==> src/rtl/svo_vcheck_pkg.sv <==
// Shared types and helpers for the SVO stream checker and its stall generator.
// Cursor width matches the SVO raster coordinate width used across the SVO blocks.
package svo_vcheck_pkg;

  localparam int SVO_XYBITS = 14;

  typedef logic state_t;
  localparam state_t HUNT   = 1'b0;
  localparam state_t LOCKED = 1'b1;

  // Rotate-left-by-one then fold the pixel in.
  function automatic logic [31:0] sig_step(input logic [31:0] sig, input logic [31:0] px);
    return {sig[30:0], sig[31]} ^ px;
  endfunction

  function automatic logic [31:0] xorshift32(input logic [31:0] x);
    logic [31:0] y;
    y = x ^ (x << 13);
    y = y ^ (y >> 17);
    y = y ^ (y << 5);
    return y;
  endfunction

endpackage

==> src/rtl/svo_stall_lfsr.sv <==
// Pseudo-random ready generator for SVO sinks: xorshift32 stepping every cycle,
// ready is asserted whenever either of the two low state bits is set (~75%).
module svo_stall_lfsr
  import svo_vcheck_pkg::*;
#(
  parameter logic [31:0] SEED = 32'h1
) (
  input  logic clk,
  input  logic resetn,
  output logic o_ready
);

  logic [31:0] r_lfsr;
  logic        r_ready;

  always_ff @(posedge clk or negedge resetn) begin
    if (!resetn) begin
      r_lfsr  <= SEED;
      r_ready <= 1'b0;
    end else begin
      r_lfsr  <= xorshift32(r_lfsr);
      r_ready <= r_lfsr[0] | r_lfsr[1];
    end
  end

  assign o_ready = r_ready;

endmodule

==> src/rtl/svo_vcheck.sv <==
// SVO stream sink: locks onto frame starts, checks raster framing and produces a
// rotate-xor signature of every complete frame.
module svo_vcheck
  import svo_vcheck_pkg::*;
#(
  parameter int          SVO_HOR_PIXELS     = 640,
  parameter int          SVO_VER_PIXELS     = 480,
  parameter int          SVO_BITS_PER_PIXEL = 24,
  parameter bit          STALL_EN           = 1'b0,
  parameter logic [31:0] STALL_SEED         = 32'h1
) (
  input  logic                          clk,
  input  logic                          resetn,
  input  logic                          in_axis_tvalid,
  output logic                          in_axis_tready,
  input  logic [SVO_BITS_PER_PIXEL-1:0] in_axis_tdata,
  input  logic                          in_axis_tuser,
  output logic                          locked,
  output logic                          frame_done,
  output logic [31:0]                   frame_sig,
  output logic [15:0]                   frame_count,
  output logic                          err_early_sof,
  output logic                          err_missing_sof
);

  localparam logic [SVO_XYBITS-1:0] HLAST = SVO_XYBITS'(SVO_HOR_PIXELS - 1);
  localparam logic [SVO_XYBITS-1:0] VLAST = SVO_XYBITS'(SVO_VER_PIXELS - 1);

  state_t                r_state, w_state_nxt;
  logic [SVO_XYBITS-1:0] r_hcur, r_vcur;
  logic [31:0]           r_sig, r_frame_sig;
  logic [15:0]           r_count;
  logic                  r_done, r_early, r_missing;

  logic        w_acc, w_origin, w_start, w_early, w_missing, w_last, w_normal;
  logic [31:0] w_px, w_sig_next;

  // tready is purely registered so it never depends on tvalid.
  generate
    if (STALL_EN) begin : g_stall
      svo_stall_lfsr #(.SEED(STALL_SEED)) u_stall (
        .clk     (clk),
        .resetn  (resetn),
        .o_ready (in_axis_tready)
      );
    end else begin : g_nostall
      logic r_tready;
      always_ff @(posedge clk or negedge resetn) begin
        if (!resetn) r_tready <= 1'b0;
        else         r_tready <= 1'b1;
      end
      assign in_axis_tready = r_tready;
    end
  endgenerate

  assign w_acc      = in_axis_tvalid & in_axis_tready;
  assign w_origin   = (r_hcur == '0) && (r_vcur == '0);
  assign w_px       = 32'(in_axis_tdata);
  assign w_sig_next = sig_step(r_sig, w_px);

  // Event decode; precedence early_sof > missing_sof > last pixel.
  always_comb begin
    w_start   = w_acc && (r_state == HUNT) && in_axis_tuser;
    w_early   = w_acc && (r_state == LOCKED) && in_axis_tuser && !w_origin;
    w_missing = w_acc && (r_state == LOCKED) && !in_axis_tuser && w_origin;
    w_last    = w_acc && (r_state == LOCKED) && !in_axis_tuser && !w_origin &&
                (r_hcur == HLAST) && (r_vcur == VLAST);
    w_normal  = w_acc && (r_state == LOCKED) && !w_early && !w_missing && !w_last;
  end

  always_ff @(posedge clk or negedge resetn) begin
    if (!resetn) r_state <= HUNT;
    else         r_state <= w_state_nxt;
  end

  always_comb begin
    w_state_nxt = r_state;
    if (w_start)   w_state_nxt = LOCKED;
    if (w_missing) w_state_nxt = HUNT;
  end

  assign locked = (r_state == LOCKED);

  always_ff @(posedge clk or negedge resetn) begin
    if (!resetn) begin
      r_hcur      <= '0;
      r_vcur      <= '0;
      r_sig       <= '0;
      r_frame_sig <= '0;
      r_count     <= '0;
      r_done      <= 1'b0;
      r_early     <= 1'b0;
      r_missing   <= 1'b0;
    end else begin
      r_done    <= 1'b0;
      r_early   <= w_early;
      r_missing <= w_missing;
      if (w_start || w_early) begin
        // This beat becomes pixel (0,0) of a fresh frame.
        r_sig  <= w_px;
        r_hcur <= SVO_XYBITS'(1);
        r_vcur <= '0;
      end else if (w_last) begin
        r_frame_sig <= w_sig_next;
        r_count     <= r_count + 16'd1;
        r_done      <= 1'b1;
        r_sig       <= '0;
        r_hcur      <= '0;
        r_vcur      <= '0;
      end else if (w_normal) begin
        r_sig <= w_sig_next;
        if (r_hcur == HLAST) begin
          r_hcur <= '0;
          r_vcur <= r_vcur + 1'b1;
        end else begin
          r_hcur <= r_hcur + 1'b1;
        end
      end
    end
  end

  assign frame_done      = r_done;
  assign frame_sig       = r_frame_sig;
  assign frame_count     = r_count;
  assign err_early_sof   = r_early;
  assign err_missing_sof = r_missing;

endmodule

==> config.mk <==
export PLATFORM = asap7
export DESIGN_NAME = svo_vcheck
export DESIGN_NICKNAME = d
export VERILOG_FILES = /design/src/rtl/svo_vcheck_pkg.sv /design/src/rtl/svo_stall_lfsr.sv /design/src/rtl/svo_vcheck.sv
export SDC_FILE = /design/constraint.sdc
export NUM_CORES = 1
export LEC_CHECK = 0
export ABC_AREA = 1
export BUFFER_PORTS_ARGS = -buffer_cell BUFx2_ASAP7_75t_R
export CAP_MARGIN = 20
export CORE_MARGIN = 1
export CORE_UTILIZATION = 50
export CORNER = WC
export CTS_CLUSTER_DIAMETER = 40
export DETAILED_ROUTE_END_ITERATION = 8
export PLACE_DENSITY = 0.8
export SLEW_MARGIN = 20
export SYNTH_ARGS = -nofsm -noshare
export SYNTH_HDL_FRONTEND = slang
export SYNTH_SLANG_ARGS = --single-unit
==> constraint.sdc <==
# times in ps, capacitances in fF
create_clock -name clk -period 1506 [get_ports clk]
set_input_delay 75.3 -clock clk [delete_from_list [all_inputs] [get_ports clk]]
set_output_delay 75.3 -clock clk [all_outputs]
set_load 1 [all_outputs]
---- Yosys cells after proc, flatten, opt, wreduce, memory -nomap -nowiden ----
Index checks and enable logic that the tools add are counted.
word-level totals
  output and inout bits ................... 53
  bits in registers ....................... 113
  bits of input ports ..................... 28
  word-level logic and storage cells ...... 61
cells by class
  $add $sub $neg .......................... 3
  eq/ne operators ......................... 2
  reductions and logical operators ........ 27
  bitwise operators ....................... 4
  mux-type cells .......................... 15
operators by type and width
  kind                                              count
  2-to-1 mux 14 bit                                 8
  2-to-1 mux 32 bit                                 3
  bitwise XOR 32 x 24 -> 32 bit                     1
  adder 14 x 1 -> 14 bit (second input constant)    2
  logical NOT 14 bit                                2
  adder 16 x 1 -> 16 bit (second input constant)    1
  == test 14 x 10 -> 1 bit (second input constant)  1
  == test 14 x 9 -> 1 bit (second input constant)   1
  logical AND 1 bit                                 14
  nonzero test 3 bit                                2
  logical NOT 1 bit                                 5
  2-to-1 mux 1 bit                                  4
  AND reduction 2 bit                               2
  inverter 1 bit                                    2
  nonzero test 2 bit                                1
  AND 1 bit                                         1
  logical OR 1 bit                                  1

---- Logic depth before layout (Yosys ltp) ----
Gate-level depths: netlist of the first run.
  word-level depth ........................ 11
  gate-level depth with buffers ........... 12
  depth with buffers taken out ............ 10

---- Worst setup path before layout of the first run ----
Ideal clock, no wire load.
  kind .................................... register to register
  start point ............................. reg r_hcur[7]
  end point ............................... reg r_hcur[3]
  cell stages (with the launch flop) ...... 11
  buffers on the path ..................... 1
  arrival time ............................ 493.8 ps
  setup time .............................. 38.1 ps
  setup slack ............................. 974.1 ps
  period minus slack after synthesis ...... 531.9 ps
  cells stage by stage .................... DFFASRHQNx1 -> NAND2x1 -> NOR2x1 -> NAND2x1 -> NOR2x1 -> AOI21x1 -> NOR2x1 -> BUFx4f -> NAND2x1 -> NAND2x1 -> AOI21x1
between the ends
  word-level cells in the longest chain between the ends .. 9
ends and longest elaborated chain
  item                                                    RTL line                            text
  start, declared                                         svo_vcheck.sv:30                    logic [SVO_XYBITS-1:0] r_hcur, r_vcur;
  start signal, assigned                                  svo_vcheck.sv:116                   r_hcur <= r_hcur + 1'b1;
  logical NOT 14 bit                                      svo_vcheck.sv:57                    assign w_origin = (r_hcur == '0) && (r_vcur == '0);
  logical AND 1 bit                                       svo_vcheck.sv:57
  logical NOT 1 bit                                       svo_vcheck.sv:64, svo_vcheck.sv:66
  logical AND 1 bit, on equally long branches             svo_vcheck.sv:64, svo_vcheck.sv:66
  logical NOT 1 bit or logical AND 1 bit (tied branches)  svo_vcheck.sv:68, svo_vcheck.sv:66
  logical AND 1 bit, on equally long branches             svo_vcheck.sv:68, svo_vcheck.sv:67
  logical AND 1 bit or logical NOT 1 bit (tied branches)  svo_vcheck.sv:68                    w_normal = w_acc && (r_state == LOCKED) && !w_early && !w_missing && !w_last;
  logical AND 1 bit                                       svo_vcheck.sv:68
  nonzero test 3 bit (no source line)                     n/a
Several ways; a longest one is shown, not always the timed one. The select of a mux whose other input is x is not followed.
A chain may end at the register's enable or synchronous reset.

---- Worst setup path in the final report of the first run ----
  start point ............................. reg r_hcur[0]
  end point ............................... reg r_sig[11]
between the ends
  word-level cells in the longest chain between the ends .. 9
ends and longest elaborated chain
  item                                                    RTL line                            text
  logical NOT 14 bit                                      svo_vcheck.sv:57
  logical AND 1 bit                                       svo_vcheck.sv:57
  logical NOT 1 bit                                       svo_vcheck.sv:64, svo_vcheck.sv:66
  logical AND 1 bit, on equally long branches             svo_vcheck.sv:64, svo_vcheck.sv:66
  logical NOT 1 bit or logical AND 1 bit (tied branches)  svo_vcheck.sv:68, svo_vcheck.sv:66
  logical AND 1 bit, on equally long branches             svo_vcheck.sv:68, svo_vcheck.sv:67
  logical AND 1 bit or logical NOT 1 bit (tied branches)  svo_vcheck.sv:68
  logical AND 1 bit                                       svo_vcheck.sv:68
  nonzero test 3 bit (no source line)                     n/a
  end signal, assigned                                    svo_vcheck.sv:100                   r_sig <= w_px;
  end signal, assigned                                    svo_vcheck.sv:111                   r_sig <= w_sig_next;
  end, declared                                           svo_vcheck.sv:31                    logic [31:0] r_sig, r_frame_sig;
Several ways; a longest one is shown, not always the timed one.

==> metrics.md, run 1 <==
| Metric | Value |
|---|---|
| Outcome | finished clean |
| Routed WL | approximately 1800 um |
| Flops & latches, synth | 113 |
| TritonCTS sink count | roughly 110 |
| CTS max path bufs | 2 |
| Pre-CTS setup slack | between 700 and 800 ps |
| Initial DRC count | slightly above 100 |
| Antenna Violating Nets Remaining | 0 |
| Number of port buffers | 80 |
| Avg WL per Cell | 1.68 um |
| Fin cells | around 1100 |
| I/O Pins | 81 |
| CTS Buf Count | 17 |
| Effective utilization at floorplan | slightly above 50% |
| Crit path time final | 796 ps |
| Worst-Margin Slew | about 250 ps |
| Complex-gate fraction of the synthesized area | 17.5% |
| Largest family of logic cells by synthesized area | simple AND/OR/NAND/NOR gates |
| Maximum number of pins on one net before global-route repair | 70 |
| Unique masters post-synth | 27 |
| Leak | 1360 nW |
| Slew HR | roughly 23% |
| Simple-Gate Fraction of Synth Area | 26.0% |
| Vias per cell | 6.33 |
| First-pass GRT wire length | 3060 um |
| Xor and xnor area share after synthesis | around 7.8% |
| Cts repair resizes | 0 |
| Final net count | 1007 |
| Final period utilization | 52.9% |
| Routed via count | around 7000 |
| Max VDD drop | 0.829 mV |
| Synthesized area | roughly 110 um2 |
| H-tree depth | 4 |
| Worst hold path type | in -> reg |
| Number of global-route vias before repair | between 6000 and 7000 |
| Root Driver | BUFx4 |
| Synth warn | 1 |
| GRT Total Usage | approximately 8.7% |
| Slew Limit Fails | 0 |
| CP Max Fanout | 43 |
| Post-layout util | about three fifths |
| DP HPWL | approximately 1300 um |
| Detailed Routing Iterations Pass 1 | 4 |
| Crit start category | flop |
| Async SR Flop Fraction | 100% |
| Final WS setup | 710 ps |
| Power Density | around 2100 nW/um2 |
| Post-route setup TNS | 0 ps |
| Layout Skew | about 8.3 ps |
| Row count | 53 |
| Post-synth top flop | DFFASRHQNx1 |
| Placed Instances | approximately 1100 |
| Layout area overhead | 17.9% |
| CTS tree | done |
| Total power | between 200 and 300 uW |
| Unrepaired setup endpoints after global routing | false |
| Worst path required time | 1592 ps |
| Setup Viol. Count Final | 0 |
| Clock insertion delay at the later pin of the skew report | about 120 ps |
| Fmax | 1260 MHz |
| ANT cells | 0 |
| Die width | between 15 and 20 um |
| Worst Path Arrival | just under 900 ps |
| Fraction of the mapped netlist area in adder cells | 0% |
| Final hold vios | 0 |
| Avg Cell Area, Syn | around 0.13 um2 |
| Grt total ovfl | 0 |
| Clock transition at path regs | 23 ps |
| Critical path type | reg -> reg |
| # DRC | 0 |
| Die ar. | about 270 um2 |
| Post-Syn Instances | a little under 800 |
| Die span in y | ~17 um |
| Share of layout cells above drive strength 1 | 23.1% |
| Max Cap Viol | 0 |
| Sequential area share after synthesis | 40.6% |
| RD Place Congestion | ~0.54 |
| Core area | about 210 um2 |
| Critical path endpoint category | flop |
state kept, by name, indices dropped and copies added, names as in the netlist:
register,flops
err_early_sof,1
r_vcur,14
locked,1
frame_sig,32
r_hcur,14
r_sig,32
in_axis_tready,1
err_missing_sof,1
frame_count,16
frame_done,1
power by group:
| group | internal (mW) | switching, mW |
|---|---|---|
| sequential | 0.0671 | 0.0126 |
| clock | 0.0515 | 0.0291 |
| combinational | 0.0439 | 0.0537 |
Yosys cell counts (12+ instances only):
master / n / area share, %
BUFx3: 13 / 1.1
NOR2x1: 104 / 8.6
NAND2x1: 116 / 9.6
OR3x1: 12 / 1.0
AO21x1: 38 / 3.2
AND2x2: 12 / 1.0
DFFASRHQNx1: 113 / 41
NAND3x1: 18 / 2.7
BUFx2: 21 / 1.5
OA21x2: 26 / 2.5
INVx1: 120 / 5.0
AOI21x1: 36 / 4.0
OAI21x1: 70 / 7.7
XOR2x2: 50 / 7.6
per-stage QoR:
step | hold slack (ps) | instance area, um2
after floorplan | 47.1 | 110
after global placement | 96.0 | 117
after detailed placement | 100 | 118
after CTS | 4.31 | 123
after global routing | 1.31 | 124
final | 5.69 | 124
worst max-delay path, stage by stage, from the launching register on:
cell and delay (ps):
DFFASRHQNx1 136, NAND2x2 50, NOR2x1 29, NAND2x1 21
NOR2x1 29, AND2x2 38, OAI21x1 17, BUFx3 120
AOI21x1 91, BUFx6f 52, BUFx3 53, BUFx12f 46
BUFx12f 39, OAI21x1 22
layout make-up:
class | instances | area, um2
clock buffer | 24 | 4.67
clock inverter | 6 | 0.496
fill | 1070 | 82.8
inverter | 122 | 5.37
multi-input combinational | 509 | 54.0
sequential | 113 | 42.8
tap | 106 | 3.09
tie | 114 | 4.99
timing repair buffer | 102 | 8.82
what timing repair did:
action,in CTS,in global routing
setup buffers,0,0
setup endpoints to repair,0,0
hold buffers,1,2
endpoints found under the hold margin,48,4
metal layers:
metal | vias to the layer above | track usage [%] | wire, um
M2 | 3808 | 20.2 | 682
M3 | 363 | 17.2 | 905
M4 | 71 | 2.40 | 182
M7 | - | 0 | 0
M5 | 0 | 2.95 | 68
M1 | 2700 | - | -
M6 | 0 | 0 | 0
layout by cell type (no fill, tap or decap), types with 2 or more instances in the layout:
| cell | n |
|---|---|
| OA21x2 | 26 |
| AOI21x1 | 36 |
| OR3x1 | 12 |
| NAND3x1 | 18 |
| NOR3x1 | 7 |
| INVx2 | 2 |
| INVx1 | 120 |
| AO21x1 | 38 |
| OR2x2 | 2 |
| BUFx12f | 2 |
| BUFx3 | 3 |
| XOR2x2 | 50 |
| TIEHIx1 | 114 |
| NOR2x1 | 104 |
| BUFx16f | 2 |
| BUFx6f | 4 |
| BUFx4f | 3 |
| DFFASRHQNx1 | 113 |
| INVx3 | 3 |
| BUFx2 | 88 |
| NAND2x1 | 116 |
| NAND2x2 | 2 |
| OR4x1 | 3 |
| AND2x2 | 12 |
| OAI21x1 | 70 |
| BUFx10 | 22 |
| INVx4 | 2 |
| AND3x1 | 8 |
final timing paths:
path / from / end / slack (ps) / cells past startpoint
min: in_axis_tdata[20] / r_sig[20] / 6 / 4
max in group asynchronous: resetn / frame_sig[31] / 1292 / 6
min reg2reg: frame_count[6] / frame_count[6] / 99 / 1
max: r_hcur[0] / r_sig[11] / 710 / 13
min in group asynchronous: resetn / frame_sig[19] / 10 / 4
max reg2reg: r_hcur[0] / r_sig[11] / 710 / 13
cell families (layout without fill, tap and decap cells):
logic type / Yosys count / after routing
xor+xnor: 51 / 51
other cells: 1 / 114
compound gates: 171 / 171
buf+inv: 160 / 254
simple gates: 287 / 287
flops: 113 / 113
(Power assumes the default switching activity.)
==> run 2: changes to the inputs <==
--- a/config.mk
+++ b/config.mk
@@ -13,7 +13,7 @@
 export CORNER = WC
 export CTS_CLUSTER_DIAMETER = 40
 export DETAILED_ROUTE_END_ITERATION = 8
-export PLACE_DENSITY = 0.8
+export PLACE_DENSITY = 0.83
 export SLEW_MARGIN = 20
 export SYNTH_ARGS = -nofsm -noshare
 export SYNTH_HDL_FRONTEND = slang
==> constraint.sdc (replaced) <==
# times in ps, capacitances in fF
create_clock -name clk -period 664 [get_ports clk]
set_input_delay 33.2 -clock clk [delete_from_list [all_inputs] [get_ports clk]]
set_output_delay 33.2 -clock clk [all_outputs]
set_load 1 [all_outputs]
==> run 2 against run 1 <==
Effect of this change:
- sequential share of layout area is 0.55 points lower
- combinational power rose by 120%
- non-clock buffer count increased by 43
- global-route usage grew 0.25 points
- worst setup slack got worse by 660 ps
- count of clock-buffer cells in the layout increased by 1
- sequential power is 130% higher
- first-iteration DRC count increased by 79%
- critical path type unchanged
==> metrics.md, run 2 (synthesized netlist as in run 1, its figures left out) <==
| Metric | Value |
|---|---|
| Layout Skew | ~7.4 ps |
| Detailed Routing Iterations Pass 1 | 4 |
| Reg-to-Reg End | frame_count[7] |
| # DRC | 0 |
| Outcome | finished clean |
| Worst hold path type | in -> reg |
| Max VDD drop | 1.91 mV |
| DP HPWL | ~1300 um |
| RD Place Congestion | between 0.5 and 0.6 |
| GRT Total Usage | ~9.0% |
| Initial DRC count | 181 |
| Number of global-route vias before repair | between 6000 and 7000 |
| Leak | about 1400 nW |
| Die width | roughly 17 um |
| Clock insertion delay at the later pin of the skew report | 121 ps |
| Vias per cell | between 6 and 7 |
| Worst flop-to-flop path startpoint | r_hcur[0] |
| Cell Area, Placed | 117 um2 |
| Root Driver | BUFx4 |
| Routed via count | slightly above 7000 |
| Fmax | between 1500 and 2000 MHz |
| Unrepaired setup endpoints after global routing | false |
| Antenna Violating Nets Remaining | 0 |
| TritonCTS sink count | between 100 and 150 |
| Routed WL | 1890 um |
| Critical path endpoint category | flop |
| Die ar. | 273 um2 |
| Setup Viol. Count Final | 0 |
| Core area | roughly 210 um2 |
| Final period utilization | between 90% and 100% |
| Critical path type | reg -> reg |
| First-pass GRT wire length | 3160 um |
| Worst hold start | in_axis_tuser |
| Worst Path Arrival | approximately 700 ps |
| Filler cell count | approximately 1000 |
| Power Density | between 4000 and 5000 nW/um2 |
| Grt total ovfl | 0 |
| CP Max Fanout | 12 |
| CTS tree | done |
| Effective utilization at floorplan | between 50 and 60% |
| Most frequent cells in the layout | 137 x BUFx2, 120 x INVx1, 116 x NAND2x1 |
| FF-to-FF setup slack | 52 ps |
| Post-route setup TNS | 0 ps |
| Crit start category | flop |
| H-tree depth | 4 |
| Final net count | between 1000 and 1500 |
| Slew HR | between 20 and 30% |
| Hold Path Sink | r_vcur[11] |
| Max Cap Viol | 0 |
| Commonest non-fill, non-tap cell in the layout | BUFx2 |
| Hold Path Depth | 5 |
| Avg WL per Cell | 1.66 um |
| Fin cells | around 1100 |
| Share of layout cells above drive strength 1 | between 20% and 30% |
| Worst-Margin Slew | around 230 ps |
| Placed Instances | roughly 1100 |
| CTS max path bufs | 2 |
| I/O Pins | roughly 80 |
| Number of port buffers | 80 |
| Fin area | 126 um2 |
| Layout area overhead | 19.8% |
| ANT cells | 0 |
| Final hold vios | 0 |
| Row count | between 50 and 60 |
| Total power | approximately 580 uW |
| Maximum number of pins on one net before global-route repair | 74 |
| Crit path time final | roughly 600 ps |
| Worst path required time | about 750 ps |
| Slew Limit Fails | 0 |
| CTS Buf Count | 17 |
| Pre-CTS setup slack | 68.3 ps |
| Final WS setup | ~52 ps |
| Clock transition at path regs | slightly above 20 ps |
| FF-to-FF path depth | 7 |
| Die span in y | 16.5 um |
## run 2: cell count changes in the layout (fill, tap and decap cells not counted)
| cell | previous run | this run |
|---|---|---|
| BUFx2 | 88 | 137 |
| BUFx4f | 3 | 0 |
| BUFx12f | 2 | 0 |
| BUFx8 | 0 | 4 |
| BUFx6f | 4 | 0 |
| BUFx10 | 22 | 20 |
| INVx4 | 2 | 0 |
| BUFx5 | 1 | 7 |
| BUFx3 | 3 | 1 |
| BUFx16f | 2 | 0 |
| INVx5 | 1 | 0 |
## run 2: through the flow
| step | utilization, % | hold WS (ps) |
|---|---|---|
| 2_1_floorplan | - | 4.95 |
| 3_3_place_gp | 56.7 | 79.3 |
| 3_5_place_dp | 56.7 | 79.6 |
| 4_1_cts | 61.0 | 3.49 |
| 5_1_grt | 61.0 | 7.35 |
| 6_report | 61.0 | 7.85 |
## run 2: report_power, final
group          total (mW)  switching, mW  internal, mW
sequential          0.181         0.0287         0.152
clock               0.179         0.0618         0.117
combinational       0.220          0.122        0.0965
total               0.580          0.213         0.366
## run 2: timing repair
action                                 4_1_cts  5_1_grt
endpoints found under the hold margin      121        2
setup buffers                                0        0
hold buffers                                51        1
## run 2: worst max-delay path, stage by stage, from the launching register on
cell,delay [ps]
DFFASRHQNx1,129
NOR3x1,63
NAND3x1,73
NOR2x2,63
NAND3x2,65
INVx1,78
AND3x1,50
XOR2x2,52
## run 2: how the worst max path moves through the flow
| stage | start | to | slack (ps) | cells after the start |
|---|---|---|---|---|
| 3_3_place_gp | r_hcur[0] | frame_count[7] | 82 | 7 |
| 3_5_place_dp | r_hcur[0] | frame_count[7] | 68 | 7 |
| 6_report | r_hcur[0] | frame_count[7] | 52 | 7 |
| 4_1_cts | r_hcur[0] | frame_count[7] | 60 | 7 |
| 5_1_grt | r_hcur[0] | frame_count[7] | 35 | 7 |
| 2_1_floorplan | r_hcur[7] | r_hcur[3] | 132 | 10 |
## run 2: layer usage
metal  vias up  GRT usage [%]  routed length (um)
M6           0              0                   0
M2        3892           19.8                 677
M1        2784              -                   -
M3         371           18.7                 965
M7           -              0                   0
M5           0           2.63                  71
M4          71           2.64                 177
## run 2: area by class of cell
cell class / instances / area, um2 / area share [%]
multi-input combinational: 509 / 54.0 / 42.8
clock buffer: 25 / 4.78 / 3.79
tap: 106 / 3.09 / 2.45
sequential: 113 / 42.8 / 33.9
clock inverter: 3 / 0.219 / 0.173
inverter: 122 / 5.37 / 4.25
timing repair buffer: 145 / 11.0 / 8.70
tie: 114 / 4.99 / 3.95
==> run 3: changes to the inputs <==
--- a/config.mk
+++ b/config.mk
@@ -5,7 +5,6 @@
 export SDC_FILE = /design/constraint.sdc
 export NUM_CORES = 1
 export LEC_CHECK = 0
-export ABC_AREA = 1
 export BUFFER_PORTS_ARGS = -buffer_cell BUFx2_ASAP7_75t_R
 export CAP_MARGIN = 20
 export CORE_MARGIN = 1
@@ -13,7 +12,7 @@
 export CORNER = WC
 export CTS_CLUSTER_DIAMETER = 40
 export DETAILED_ROUTE_END_ITERATION = 8
-export PLACE_DENSITY = 0.83
+export PLACE_DENSITY = 0.84
 export SLEW_MARGIN = 20
 export SYNTH_ARGS = -nofsm -noshare
 export SYNTH_HDL_FRONTEND = slang
==> run 3 against run 2 <==
Effect of this change:
- register-to-register slack got worse by 35 ps
- highest routed layer unchanged
- largest cell class is now flip-flops and latches
- critical endpoint is now r_sig[12]
- combinational power fell by 39%
- via count decreased by 14%
- worst hold slack worse by 1.1 ps
- wire length fell by 10%
- die area shrank 19%
- sequential share of layout area up 7.3 points
- cell area down 18%
==> metrics.md, run 3 <==
| Metric | Value |
|---|---|
| Async SR Flop Fraction | 100% |
| Routed via count | between 6000 and 7000 |
| Synth warn | 1 |
| Worst-Margin Slew | ~240 ps |
| Most frequent cells in the layout | 148 x BUFx2, 114 x TIEHIx1, 113 x DFFASRHQNx1 |
| CTS Buf Count | 17 |
| Unrepaired setup endpoints after global routing | false |
| Row count | between 40 and 50 |
| Detailed Routing Iterations Pass 1 | 4 |
| Root Driver | BUFx4 |
| Critical path endpoint category | flop |
| CP Max Fanout | 23 |
| Maximum number of pins on one net before global-route repair | a little under 60 |
| Critical path buffer and inverter count | 0 |
| Fin cells | 870 |
| GRT Total Usage | 9.48% |
| Cell chain of the critical path | OR5x1, OR2x2, OR5x1, OR5x1, AND3x2, AO222x2 |
| Setup Viol. Count Final | 0 |
| Die width | ~15 um |
| Count leader, synth | DFFASRHQNx1 |
| Critical-path top delay cell | OR5x1 |
| Number of port buffers | 80 |
| Post-Syn Instances | 518 |
| Hold-fix buffers, CTS | 54 |
| Die span in y | around 15 um |
| I/O Pins | 81 |
| Power Density | 4770 nW/um2 |
| Share of layout cells above drive strength 1 | 40.3% |
| Layout Skew | 7.54 ps |
| Layout area overhead | 25.9% |
| Synthesized area | between 80 and 90 um2 |
| Effective utilization at floorplan | about half |
| # DRC | 0 |
| Antenna Violating Nets Remaining | 0 |
| Placed Instances | approximately 790 |
| Avg Cell Area, Syn | about 0.16 um2 |
| Final period utilization | between 90 and 100% |
| Max VDD drop | ~2 mV |
| Filler cell count | approximately 690 |
| Synth top area cells | DFFASRHQNx1 52%, XNOR2x2 8.4%, OR3x1 5.2% |
| Post-synth top flop | DFFASRHQNx1 |
| Post-route setup TNS | 0 ps |
| Yosys top cell area share | slightly above 50% |
| Outcome | finished clean |
| Dominant cell type by area after synthesis | DFFASRHQNx1 |
| Commonest non-fill, non-tap cell in the layout | BUFx2 |
| ANT cells | 0 |
| Vias per cell | just over 7 |
| Buffer count from post-CTS setup fixing | 0 |
| Avg WL per Cell | between 1.5 and 2 um |
| Clock insertion delay at the later pin of the skew report | roughly 120 ps |
| Worst path required time | 773 ps |
| First-pass GRT wire length | approximately 2700 um |
| Crit start category | flop |
| Clock transition at path regs | 20 ps |
| Final WS setup | ~17 ps |
| RD Place Congestion | 0.578 |
| Final hold vios | 0 |
| Routed WL | around 1700 um |
| Multi-input logic area | about 33 um2 |
| CP delay by family, top | simple AND/OR/NAND/NOR gates |
| Die ar. | ~220 um2 |
| Initial DRC count | around 290 |
| Pre-CTS setup slack | about 34 ps |
| Register area | 42.8 um2 |
| DP HPWL | around 1200 um |
| Grt total ovfl | 0 |
| Final net count | slightly below 800 |
| CTS max path bufs | 2 |
| Most frequent CP cell | OR5x1 |
| Flops & latches, synth | around 110 |
| Total power | 496 uW |
| CTS tree | done |
| Max Cap Viol | 0 |
| Critical path type | reg -> reg |
| TritonCTS sink count | 113 |
| Slew HR | between 20% and 30% |
| Number of global-route vias before repair | 5664 |
| Worst hold path type | in -> async |
| Crit path time final | ~650 ps |
| H-tree depth | 4 |
| Unique masters post-synth | 27 |
| Post-synth top cells | 113 x DFFASRHQNx1, 83 x INVx1, 49 x OR3x1 |
| Core area | roughly 160 um2 |
| Slew Limit Fails | 0 |
| Worst Path Arrival | between 700 and 800 ps |
| Sequential area share after synthesis | 51.9% |
| Fmax | ~1500 MHz |
| Leak | a little over 1000 nW |
| Max stage delay on crit path | ~120 ps |
## run 3: changes by cell type after synthesis, sizes merged, moves of 37 or more
cell / before / now
XNOR2: 1 / 43
OAI21: 70 / 22
XOR2: 50 / 3
OR3: 12 / 49
NOR2: 105 / 7
INV: 122 / 83
NAND2: 118 / 15
## run 3: tightest hold or removal path: stages
cell	delay, ps
BUFx2	19
BUFx2	23
BUFx2	24
BUFx4f	24
BUFx8	51
## run 3: path summary, 6_finish.rpt
| check | from | endpoint | slack (ps) | cells after the start |
|---|---|---|---|---|
| max in group asynchronous | resetn | r_sig[27] | 568 | 5 |
| setup / recovery | r_hcur[4] | r_sig[12] | 17 | 6 |
| hold reg to reg | locked | locked | 88 | 1 |
| setup reg to reg | r_hcur[4] | r_sig[12] | 17 | 6 |
| min in group clk | in_axis_tvalid | r_hcur[0] | 8 | 5 |
| hold / removal | resetn | frame_sig[18] | 7 | 5 |
## run 3: per-stage QoR
step / cell area [um2] / hold slack, ps / utilization (%)
detailed placement: 94.5 / 73.3 / 58.2
CTS: 104 / 6.78 / 64.0
global placement: 94.5 / 72.5 / 58.2
floorplan: 87.5 / 4.95 / -
global route: 104 / 3.37 / 64.0
finish: 104 / 6.75 / 64.0
## run 3: power by group
group	leakage (nW)	total [mW]	internal, mW	switching, mW
clock network	106	0.186	0.125	0.0612
registers	237	0.176	0.154	0.0214
logic	682	0.134	0.0744	0.0594
## run 3: final cells by class
class                      instances  share of cell area, %
tie                              114                   4.80
timing repair buffer             148                   10.6
clock inverter                     2                  0.140
inverter                          83                   3.49
multi-input combinational        287                   32.1
clock buffer                      29                   5.02
sequential                       113                   41.2
tap                               94                   2.64
## run 3: cells by family after synthesis
family,synth area share [%]
buffers and inverters,7.60
other,0.0530
and+or+nand+nor,14.9
DFF,51.9
xor gates and xnor gates,8.94
AOI/OAI and AO/OA,16.6
## run 3: metal layers
metal | wire, um | global-route usage, % | up-vias
M2 | 549 | 20.9 | 3357
M5 | 71 | 3.43 | 0
M3 | 882 | 19.4 | 558
M4 | 190 | 2.66 | 76
M1 | - | - | 2159
M6 | 0 | 0 | 0
M7 | 0 | 0 | -
